$ cat src/rtl/bbqm_queue_ctrl.sv
// bbqm_queue_ctrl: parametrised bank-queue controller with tick-sampled
// buttons, occupancy FSM, arithmetic wait time and optional 7-seg decoders.
//
// Ports:
//   CLK          system clock
//   reset        asynchronous active-low reset
//   enter_queue  raw enter button (asynchronous, bouncy)
//   leave_queue  raw leave button (asynchronous, bouncy)
//   tcount       active teller count
//   pcount       customers in queue
//   wtime        expected wait in minutes
//   full_led     pcount == MAX_COUNT
//   empty_led    pcount == 0
//   alarm        sticky illegal-request flag
//   seg_units    7-seg wtime units digit (active-high a..g)
//   seg_tens     7-seg wtime tens digit
//   seg_count    7-seg pcount digit, clamped to 9
//
// Build option: define BBQM_SEG7_EN to build the segment decoders;
// otherwise all seg_* outputs are tied to zero.
module bbqm_queue_ctrl #(
    parameter int MAX_COUNT = 7,
    parameter int CNT_W     = 3,
    parameter int TELLER_W  = 2,
    parameter int SVC_TIME  = 3,
    parameter int WT_W      = 5,
    parameter int TICK_DIV  = 500000
) (
    input  logic                CLK,
    input  logic                reset,
    input  logic                enter_queue,
    input  logic                leave_queue,
    input  logic [TELLER_W-1:0] tcount,
    output logic [CNT_W-1:0]    pcount,
    output logic [WT_W-1:0]     wtime,
    output logic                full_led,
    output logic                empty_led,
    output logic                alarm,
    output logic [6:0]          seg_units,
    output logic [6:0]          seg_tens,
    output logic [6:0]          seg_count
);

    localparam int TICK_W = $clog2(TICK_DIV);
    localparam int PW = CNT_W + TELLER_W + $clog2(SVC_TIME) + 1;

    typedef enum logic [1:0] {
        S_EMPTY,
        S_PARTIAL,
        S_FULL
    } state_t;

    logic [TICK_W-1:0] tick_cnt;
    logic              tick;
    logic              tick_d;

    assign tick = (tick_cnt == TICK_W'(TICK_DIV - 1));

    always_ff @(posedge CLK or negedge reset) begin
        if (!reset) begin
            tick_cnt <= '0;
            tick_d   <= 1'b0;
        end else begin
            tick_cnt <= tick ? '0 : tick_cnt + TICK_W'(1);
            tick_d   <= tick;
        end
    end

    logic [1:0] ent_sync;
    logic [1:0] lv_sync;
    logic       ent_cur;
    logic       ent_prev;
    logic       lv_cur;
    logic       lv_prev;
    logic       up;
    logic       down;

    always_ff @(posedge CLK or negedge reset) begin
        if (!reset) begin
            ent_sync <= '0;
            lv_sync  <= '0;
            ent_cur  <= 1'b0;
            ent_prev <= 1'b0;
            lv_cur   <= 1'b0;
            lv_prev  <= 1'b0;
        end else begin
            ent_sync <= {ent_sync[0], enter_queue};
            lv_sync  <= {lv_sync[0], leave_queue};
            if (tick) begin
                ent_prev <= ent_cur;
                ent_cur  <= ent_sync[1];
                lv_prev  <= lv_cur;
                lv_cur   <= lv_sync[1];
            end
        end
    end

    // cur/prev only change on a tick edge; qualifying with the delayed
    // tick turns each rising level into exactly one CLK-wide event.
    assign up   = tick_d & ent_cur & ~ent_prev;
    assign down = tick_d & lv_cur & ~lv_prev;

    state_t           state;
    state_t           state_n;
    logic [CNT_W-1:0] cnt_n;
    logic             alarm_n;

    always_comb begin
        state_n = state;
        cnt_n   = pcount;
        alarm_n = alarm;
        if (up | down) begin
            unique case (state)
                S_EMPTY: begin
                    if (up) begin
                        cnt_n   = CNT_W'(1);
                        alarm_n = 1'b0;
                    end else begin
                        alarm_n = 1'b1;
                    end
                end
                S_PARTIAL: begin
                    alarm_n = 1'b0;
                    if (up & ~down) begin
                        cnt_n = pcount + CNT_W'(1);
                    end else if (down & ~up) begin
                        cnt_n = pcount - CNT_W'(1);
                    end
                end
                S_FULL: begin
                    if (up & ~down) begin
                        alarm_n = 1'b1;
                    end else begin
                        alarm_n = 1'b0;
                        if (down) begin
                            cnt_n = pcount - CNT_W'(1);
                        end
                    end
                end
                default: begin
                    cnt_n = '0;
                end
            endcase
            if (cnt_n == '0) begin
                state_n = S_EMPTY;
            end else if (cnt_n == CNT_W'(MAX_COUNT)) begin
                state_n = S_FULL;
            end else begin
                state_n = S_PARTIAL;
            end
        end
    end

    always_ff @(posedge CLK or negedge reset) begin
        if (!reset) begin
            state     <= S_EMPTY;
            pcount    <= '0;
            alarm     <= 1'b0;
            full_led  <= 1'b0;
            empty_led <= 1'b1;
        end else begin
            state     <= state_n;
            pcount    <= cnt_n;
            alarm     <= alarm_n;
            full_led  <= (state_n == S_FULL);
            empty_led <= (state_n == S_EMPTY);
        end
    end

    // Wait time: ceil-like share of the queue per teller, sized so the
    // product never truncates before the divide.
    logic [PW-1:0]   num;
    logic [PW-1:0]   quo;
    logic [WT_W-1:0] wt_n;

    always_comb begin
        num  = PW'(SVC_TIME) * (PW'(pcount) + PW'(tcount) - PW'(1));
        quo  = '0;
        wt_n = '0;
        if ((pcount != '0) && (tcount != '0)) begin
            quo  = num / PW'(tcount);
            wt_n = WT_W'(quo);
        end
    end

    always_ff @(posedge CLK or negedge reset) begin
        if (!reset) begin
            wtime <= '0;
        end else begin
            wtime <= wt_n;
        end
    end

`ifdef BBQM_SEG7_EN
    function automatic logic [6:0] seg7(input logic [3:0] d);
        logic [6:0] s;
        s = 7'h00;
        unique case (d)
            4'd0: s = 7'h3F;
            4'd1: s = 7'h06;
            4'd2: s = 7'h5B;
            4'd3: s = 7'h4F;
            4'd4: s = 7'h66;
            4'd5: s = 7'h6D;
            4'd6: s = 7'h7D;
            4'd7: s = 7'h07;
            4'd8: s = 7'h7F;
            4'd9: s = 7'h6F;
            default: s = 7'h00;
        endcase
        return s;
    endfunction

    int unsigned wv;
    int unsigned pv;
    logic [3:0]  tens_d;
    logic [3:0]  units_d;
    logic [3:0]  cnt_d;

    always_comb begin
        wv = 32'(wt_n);
        pv = 32'(pcount);
        if (wv > 99) begin
            wv = 99;
        end
        tens_d  = 4'(wv / 10);
        units_d = 4'(wv % 10);
        cnt_d   = (pv > 9) ? 4'd9 : 4'(pv);
    end

    always_ff @(posedge CLK or negedge reset) begin
        if (!reset) begin
            seg_units <= 7'h00;
            seg_tens  <= 7'h00;
            seg_count <= 7'h00;
        end else begin
            seg_units <= seg7(units_d);
            seg_tens  <= seg7(tens_d);
            seg_count <= seg7(cnt_d);
        end
    end
`else
    assign seg_units = 7'h00;
    assign seg_tens  = 7'h00;
    assign seg_count = 7'h00;
`endif

endmodule

$ cat config.mk
export PLATFORM = ihp-sg13g2
export DESIGN_NAME = bbqm_queue_ctrl
export DESIGN_NICKNAME = d
export VERILOG_FILES = /design/src/rtl/bbqm_queue_ctrl.sv
export SDC_FILE = /design/constraint.sdc
export NUM_CORES = 1
export LEC_CHECK = 0
export BUFFER_PORTS_ARGS = -buffer_cell sg13g2_buf_2
export CORE_ASPECT_RATIO = 1.25
export CORE_MARGIN = 17
export CORE_UTILIZATION = 45
export CTS_CLUSTER_SIZE = 5
export DETAILED_ROUTE_END_ITERATION = 7
export GPL_ROUTABILITY_DRIVEN = 1
export PLACE_DENSITY = 0.65
export SYNTH_ARGS = -nofsm -noshare
export SYNTH_HDL_FRONTEND = slang
export SYNTH_SLANG_ARGS = --single-unit
$ cat constraint.sdc
create_clock -name CLK -period 1.4 [get_ports CLK]
set_input_delay 0.07 -clock CLK [delete_from_list [all_inputs] [get_ports CLK]]
set_output_delay 0.07 -clock CLK [all_outputs]
set_load 0.01 [all_outputs]
==> metrics, run 1 <==
CTS resizes=0; Clock Latency Late Sink=0.23 ns; hold path depth=3; synth top area cells=dfrbpq_1 50%, buf_1 5.8%, mux2_1 4.1%; Netlist cell types=26; Placed Cells=276; Residual DRC=0; Cells after Synth=248; GRT Overall Usage=0.0564; fmax=774 MHz; Bufs on Longest Clock Path=2; leakage dissipation=276 nW; post-synth top area cell=dfrbpq_1; post-route clock period utilization=0.923; Initial Util=0.470; relative slew slack=0.899; synthesized area per cell=16.3 um^2; largest net degree at the start of global routing=9; R2R depth=6; Top FF cell, synth=dfrbpq_1; Seq/Total Area, Yosys=0.498; count leader, synth=dfrbpq_1; antenna-violating nets left=0; post-route minimum period=1.29 ns; #FFs+latches synth=41; final total power=0.00214 W; core area=8570 um^2; clock root cell=buf_4; drt total wl=6170 um; count of final setup violators=0; Initial DRC Count=82; I/O pin count=38; HPWL Detailed=4720 um; Post-Route Skew=0.00341 ns; H-tree Lvls=3; Worst Tran Pin Value=0.253 ns; ant diodes=0; Worst Hold End=wtime[2]$_DFF_PN0_; Max-cap violations=0; reg2reg start=tick_cnt[0]$_DFF_PN0_; final hold viol count=0; hold slack final=0.0484 ns; Routed Metal2 length=3640 um; reg-to-reg endpoint=tick_cnt[18]$_DFF_PN0_; CP top delay family=simple AND/OR/NAND/NOR gates; DRT Pass-1 Iters=4; setup TNS=0 ns; Critical Path AT=1.40 ns; routability cong.=0.455; share of layout cells above drive strength 1=0.0918; via count=1692; antenna violations before repair=0; Finished Layout Cells=294; P&R area growth vs syn=10.4%; Most Frequent Cell on Critical Path=and4_2; wire per inst=21.0 um; DIE AREA=16600 um^2; Final Max Slew Viols=0; min-delay src=tcount[1]; Die Y=140 um; I/O Buffers=16; Hold Path Class=in2reg; first-pass GRT wire length=10400 um; Setup CP Type=reg2reg; clock slew at reported path FFs=0.05 ns; TritonCTS clock tree=done; Yosys warning total=1; status=finished, final reports clean; Mapped Area=4030 um^2; tap cell count=0; CP max stage cell=and4_2; setup slack, reg-to-reg=0.11 ns; Via density=5.76; max incr delay on CP=0.24 ns; Critical Path End Type=flip-flop; Yosys top cell area share=0.498; Metal4 WL post-DR=248 um; total CTS buffers=9; row count=27; # clock sinks=41; Metal3 wire length=2270 um; synth cell count leaders=41 x dfrbpq_1, 32 x buf_1, 19 x nor2_1, 17 x o21ai_1, 16 x nand2_1; peak supply drop=3520 uV; Critical path buffers and inverters=0; crit-path cells=and4_2 -> and4_1 -> and4_2 -> nand4_1 -> nand3b_1 -> o21ai_1; Worst setup SP type=flip-flop; Power Density=481 nW/um^2; die width=119 um; vias in the first global route=1724; NumNets Final=295; RSZ-0062 raised after global routing=no; global route total overflow=0; Req. time, crit path=1.51 ns; max-fanout violation count=0; CP max FO=5
[cell families after synthesis]
logic type,synth area share
simple gates,0.220
buf+inv,0.0756
compound gates,0.103
flops,0.498
xor+xnor,0.0612
mux,0.0405
other cells,0.00180
[cell usage in the layout (no fill, tap or decap), types with 2 or more instances in the layout]
cell	n
nand3_1	11
dlygate4sd3_1	2
inv_1	16
o21ai_1	17
and4_2	2
xnor2_1	11
xor2_1	6
buf_4	9
and4_1	4
nand2_1	16
a21oi_1	12
and2_1	13
a22oi_1	4
buf_2	16
nand2b_1	5
buf_1	25
nor3_1	7
mux2_1	9
a21o_1	4
nand4_1	5
nor2_1	19
a221oi_1	4
nand3b_1	5
tielo	21
dfrbpq_1	41
nor2b_1	8
[worst max-delay path by stage]
stage	startpoint	endpoint	depth (start not counted)
after CTS	tick_cnt[0]$_DFF_PN0_	tick_cnt[18]$_DFF_PN0_	6
after global routing	lv_cur$_DFFE_PN0P_	state[0]$_DFF_PN0_	6
final	tick_cnt[0]$_DFF_PN0_	tick_cnt[18]$_DFF_PN0_	6
after floorplan	tick_cnt[0]$_DFF_PN0_	tick_cnt[18]$_DFF_PN0_	7
after detailed placement	tick_cnt[0]$_DFF_PN0_	tick_cnt[18]$_DFF_PN0_	5
after global placement	pcount[1]$_DFFE_PN0P_	pcount[2]$_DFFE_PN0P_	6
[timing repair]
item | CTS | global route
hold buffers | 2 | 0
setup buffers | 0 | 0
endpoints found under the hold margin | 2 | 0
[metal layers]
layer   part of all wire  vias up  global-route usage
Metal1                 -      925                   -
Metal2              0.59      720               0.153
Metal3              0.37       45              0.0809
Metal4             0.040        2                   0
Metal5            0.0011        -                   0
[per-stage QoR]
step                worst slack [ns]  cell area, um^2  utilization
CTS                            0.117             4450        0.519
floorplan                      0.169             4180            -
global placement               0.136             4250        0.495
detailed placement             0.113             4250        0.495
global route                  0.0129             4450        0.519
finish                         0.108             4450        0.519
[final cells by class]
| class | instances | area (um^2) |
|---|---|---|
| sequential | 41 | 2010 |
| multi-input combinational | 164 | 1710 |
| inverter | 9 | 49.0 |
| clock buffer | 9 | 131 |
| timing repair buffer | 43 | 359 |
| fill | 491 | 4120 |
| tie | 21 | 152 |
| clock inverter | 7 | 38.1 |
[state kept, by name (all words and copies together), names as in the netlist]
name	flops
alarm	1
wtime	5
tick_d	1
tick_cnt	19
lv_cur	1
ent_cur	1
lv_prev	1
lv_sync	2
ent_prev	1
empty_led	1
pcount	3
state	2
ent_sync	2
full_led	1
[worst min-delay path, delay by kind of cell]
kind | cells | cell delay [ns]
buffers and inverters | 1 | 0.08
AND/OR/NAND/NOR | 1 | 0.04
AO/OA/AOI/OAI | 1 | 0.05
[power breakdown]
part / internal (W) / switching [W]
logic: 0.0000117 / 0.0000349
clock network: 0.000251 / 0.000273
registers: 0.00157 / 0.000000580
Power figures use the tool's default switching activity.
==> run 2, diff against run 1 <==
Settings changed: BUFFER_PORTS_ARGS -buffer_cell sg13g2_buf_2 to -buffer_cell sg13g2_buf_4.
==> metrics, run 2 (synthesis results as in run 1) <==
status=finished, final reports clean; I/O pin count=38; DRT Pass-1 Iters=4; Metal4 WL post-DR=179 um; post-CTS setup buffers=0; Post-Route Skew=0.00481 ns; first-pass GRT wire length=10300 um; RSZ-0062 raised after global routing=no; HPWL Detailed=4760 um; reg-to-reg endpoint=state[0]$_DFF_PN0_; NumNets Final=295; relative slew slack=0.892; peak supply drop=4550 uV; tap cell count=0; H-tree Lvls=3; clock slew at reported path FFs=0.04 ns; Metal3 wire length=2280 um; Die Y=140 um; wire per inst=21.3 um; I/O Buffers=16; setup slack, reg-to-reg=0.1 ns; Largest Register=tick_cnt; Initial Util=0.470; Register Area=2010 um^2; max incr delay on CP=0.21 ns; ant diodes=0; Residual DRC=0; CP max FO=7; vias in the first global route=1689; Max-cap violations=0; crit-path cells=nand3b_1 -> buf_1 -> buf_1 -> nand4_1 -> nand4_1 -> a221oi_1 -> or3_1; R2R depth=7; via count=1685; # clock sinks=41; dpl cell area=4330 um^2; biggest regs=tick_cnt: 19 flops, wtime: 5 flops, pcount: 3 flops; Setup CP Type=reg2reg; Hold Path Class=in2async; routability cong.=0.455; max-fanout violation count=0; final instance area=4550 um^2; share of layout cells above drive strength 1=0.0952; core area=8570 um^2; DIE AREA=16600 um^2; post-route clock period utilization=0.930; antenna violations before repair=0; P&R area growth vs syn=12.8%; drt total wl=6260 um; hold slack final=0.0270 ns; leakage dissipation=269 nW; Worst Tran Pin Value=0.272 ns; final hold viol count=0; Via density=5.73; Req. time, crit path=1.51 ns; max FFs per register=19; die width=119 um; CTS resizes=0; final total power=0.00214 W; Power Density=471 nW/um^2; largest net degree at the start of global routing=9; Critical Path End Type=flip-flop; GRT Overall Usage=0.0558; row count=27; count of final setup violators=0; CP max stage cell=dfrbpq_1; Bufs on Longest Clock Path=2; Final Max Slew Viols=0; Clock Latency Late Sink=0.23 ns; commonest non-fill, non-tap cell in the layout=dfrbpq_1; Worst setup SP type=flip-flop; Critical Path AT=1.41 ns; area taken by multi-input logic gates=1710 um^2; Fill cells=501; clock root cell=buf_4; total CTS buffers=9; Routed Metal2 length=3810 um; fmax=768 MHz; TritonCTS clock tree=done; reg2reg start=lv_cur$_DFFE_PN0P_; commonest cells after routing, fill and taps aside=41 x dfrbpq_1, 25 x buf_4, 23 x buf_1; global route total overflow=0; antenna-violating nets left=0; Initial DRC Count=62; setup TNS=0 ns; post-route minimum period=1.30 ns
==> run 2: changes by cell type in the layout (fill, tap and decap cells not counted), sizes merged <==
cell / change
buf: -1
dlygate4sd3: +1
==> run 2: power by group <==
part	total [W]	internal, W	switching [W]
combinational	0.0000522	0.0000165	0.0000357
sequential	0.00157	0.00157	0.000000639
clock	0.000521	0.000251	0.000270
total	0.00214	0.00184	0.000306
==> run 2: final cells by class <==
class | count | area share
Sequential cell | 41 | 0.442
Multi-Input combinational cell | 164 | 0.376
Timing Repair Buffer | 43 | 0.101
Tie cell | 21 | 0.0335
Clock buffer | 9 | 0.0287
Inverter | 9 | 0.0108
Clock inverter | 7 | 0.00838
==> run 2: timing repair <==
item / in CTS / in global routing
hold endpoints to repair: 2 / 1
setup endpoints to repair: 0 / 0
hold buffers: 2 / 1
==> run 2: critical path: cells and delay by family, from the launching register on <==
family	cells	cell delay, ns
AO/OA/AOI/OAI	1	0.13
buffers and inverters	2	0.31
flip-flops	1	0.21
AND/OR/NAND/NOR	4	0.54
==> run 2: stage by stage <==
| stage | utilization | setup slack, ns | cells |
|---|---|---|---|
| after floorplan | - | 0.169 | 268 |
| after global placement | 0.505 | 0.124 | 275 |
| after detailed placement | 0.505 | 0.112 | 275 |
| after CTS | 0.528 | 0.106 | 293 |
| after global routing | 0.530 | 0.00280 | 294 |
| final | 0.530 | 0.0983 | 294 |
==> run 2: worst max-delay path by stage <==
| stage | depth (start not counted) | end | slack [ns] | startpoint |
|---|---|---|---|---|
| detailed placement | 5 | tick_cnt[18]$_DFF_PN0_ | 0.11 | tick_cnt[0]$_DFF_PN0_ |
| CTS | 6 | tick_cnt[12]$_DFF_PN0_ | 0.11 | tick_cnt[0]$_DFF_PN0_ |
| global route | 6 | tick_cnt[12]$_DFF_PN0_ | 0.003 | tick_cnt[0]$_DFF_PN0_ |
| finish | 7 | state[0]$_DFF_PN0_ | 0.1 | lv_cur$_DFFE_PN0P_ |
| global placement | 7 | state[0]$_DFF_PN0_ | 0.12 | lv_cur$_DFFE_PN0P_ |
| floorplan | 7 | tick_cnt[18]$_DFF_PN0_ | 0.17 | tick_cnt[0]$_DFF_PN0_ |
==> run 2: routing by layer <==
layer | up-vias | track usage | share of wire
Metal2 | 740 | 0.162 | 0.61
Metal1 | 923 | - | -
Metal4 | 0 | 0 | 0.029
Metal3 | 22 | 0.0720 | 0.36
Metal5 | - | 0 | 0
==> run 3, diff against run 2 <==
Settings changed: GPL_TIMING_DRIVEN from default to 0.
==> metrics, run 3 (synthesis results as in run 1) <==
commonest cells after routing, fill and taps aside=45 x buf_1, 41 x dfrbpq_1, 26 x buf_4; Initial Util=0.470; Max-cap violations=0; Net Sw Power=0.000304 W; Clock Latency Late Sink=0.22 ns; peak supply drop=5110 uV; first-pass GRT wire length=10700 um; Largest Register=tick_cnt; Critical Path End Type=flip-flop; total CTS buffers=9; setup slack, reg-to-reg=0.09 ns; post-route clock period utilization=0.936; Via density=5.39; clock root cell=buf_4; antenna violations before repair=0; wire per inst=20.5 um; Hold Path Class=in2reg; NumNets Final=320; GRT Overall Usage=0.0571; antenna-violating nets left=0; ant diodes=0; Initial DRC Count=85; post-route minimum period=1.31 ns; die width=119 um; Bufs on Longest Clock Path=2; P&R area growth vs syn=17.9%; core area=8570 um^2; DRT Pass-1 Iters=4; status=finished, final reports clean; biggest regs=tick_cnt: 19 flops, wtime: 5 flops, pcount: 3 flops; HPWL Detailed=5070 um; Power Density=452 nW/um^2; TritonCTS clock tree=done; share of layout cells above drive strength 1=0.107; leakage dissipation=259 nW; Clock power frac=0.240; final hold viol count=0; max FFs per register=19; Critical Path AT=1.42 ns; via count=1719; tap cell count=0; vias in the first global route=1736; internal power=0.00184 W; routability cong.=0.455; dpl cell area=4530 um^2; post-CTS setup buffers=0; # clock sinks=41; I/O Buffers=16; Comb pwr share=0.029; CP max FO=8; Residual DRC=0; drt total wl=6550 um; count of final setup violators=0; max-fanout violation count=0; setup TNS=0 ns; clock slew at reported path FFs=0.04 ns; final instance area=4750 um^2; largest net degree at the start of global routing=9; Worst setup SP type=flip-flop; fmax=763 MHz; global route total overflow=0; Req. time, crit path=1.51 ns; H-tree Lvls=3; row count=27; Die Y=140 um; commonest non-fill, non-tap cell in the layout=buf_1; sequential share of power=0.731; switching part of the total power=0.142; I/O pin count=38; Routed Metal2 length=4090 um; Post-Route Skew=0.00254 ns; hold slack final=0.0305 ns; DIE AREA=16600 um^2; relative slew slack=0.893; RSZ-0062 raised after global routing=no; Metal3 wire length=2370 um; Final Max Slew Viols=0; Worst Tran Pin Value=0.268 ns; Setup CP Type=reg2reg; Metal4 WL post-DR=94 um
[run 3: per-stage QoR]
step	total power [W]	util	setup WS (ns)	cells
2_1_floorplan	0.00162	-	0.169	268
3_3_place_gp	0.00164	0.514	0.0858	284
3_5_place_dp	0.00165	0.529	0.00934	301
4_1_cts	0.00216	0.552	0.0199	319
5_1_grt	0.00222	0.554	0.00113	319
6_report	0.00215	0.554	0.0893	319
[run 3: what timing repair did]
item | in CTS | in global routing
pin swaps | 1 | 1
endpoints found under the setup margin | 1 | 10
gates resized for setup | 0 | 7
hold endpoints to repair | 2 | 0
hold buffers | 2 | 0
[run 3: cell type report]
class	count	area, um^2
clock buffer	9	131
multi-input combinational	164	1720
fill	487	3820
sequential	41	2010
buffer	33	256
tie	21	152
clock inverter	7	38.1
timing repair buffer	35	401
inverter	9	49.0
[run 3: worst paths after layout]
path,start,end,depth (start not counted)
max,state[1]$_DFF_PN0_,state[0]$_DFF_PN0_,7
min,tcount[1],wtime[2]$_DFF_PN0_,3
max reg2reg,state[1]$_DFF_PN0_,state[0]$_DFF_PN0_,7
min reg2reg,lv_sync[0]$_DFF_PN0_,lv_sync[1]$_DFF_PN0_,0
max in group asynchronous,reset,ent_sync[0]$_DFF_PN0_,5
min in group asynchronous,reset,wtime[4]$_DFF_PN0_,2
[run 3: per-layer routing]
| layer | global-route usage | vias up | part of all wire |
|---|---|---|---|
| Metal1 | - | 973 | - |
| Metal2 | 0.159 | 724 | 0.62 |
| Metal3 | 0.0792 | 22 | 0.36 |
| Metal4 | 0 | 0 | 0.014 |
| Metal5 | 0 | - | 0 |
[run 3: power groups by stage]
stage	clock (W)	combinational [W]	sequential, W
finish	0.000515	0.0000634	0.00157
global route	0.000583	0.0000709	0.00157
CTS	0.000532	0.0000613	0.00157
detailed placement	0	0.0000577	0.00159
global placement	0	0.0000513	0.00159
floorplan	0	0.0000267	0.00159
[run 3: critical path, cell delays in order, from the launching register on]
cell and delay [ns]:
dfrbpq_1 0.18, buf_1 0.08, buf_1 0.14, nor2_1 0.25
nand3_1 0.17, nor2b_1 0.11, a221oi_1 0.15, or3_1 0.11
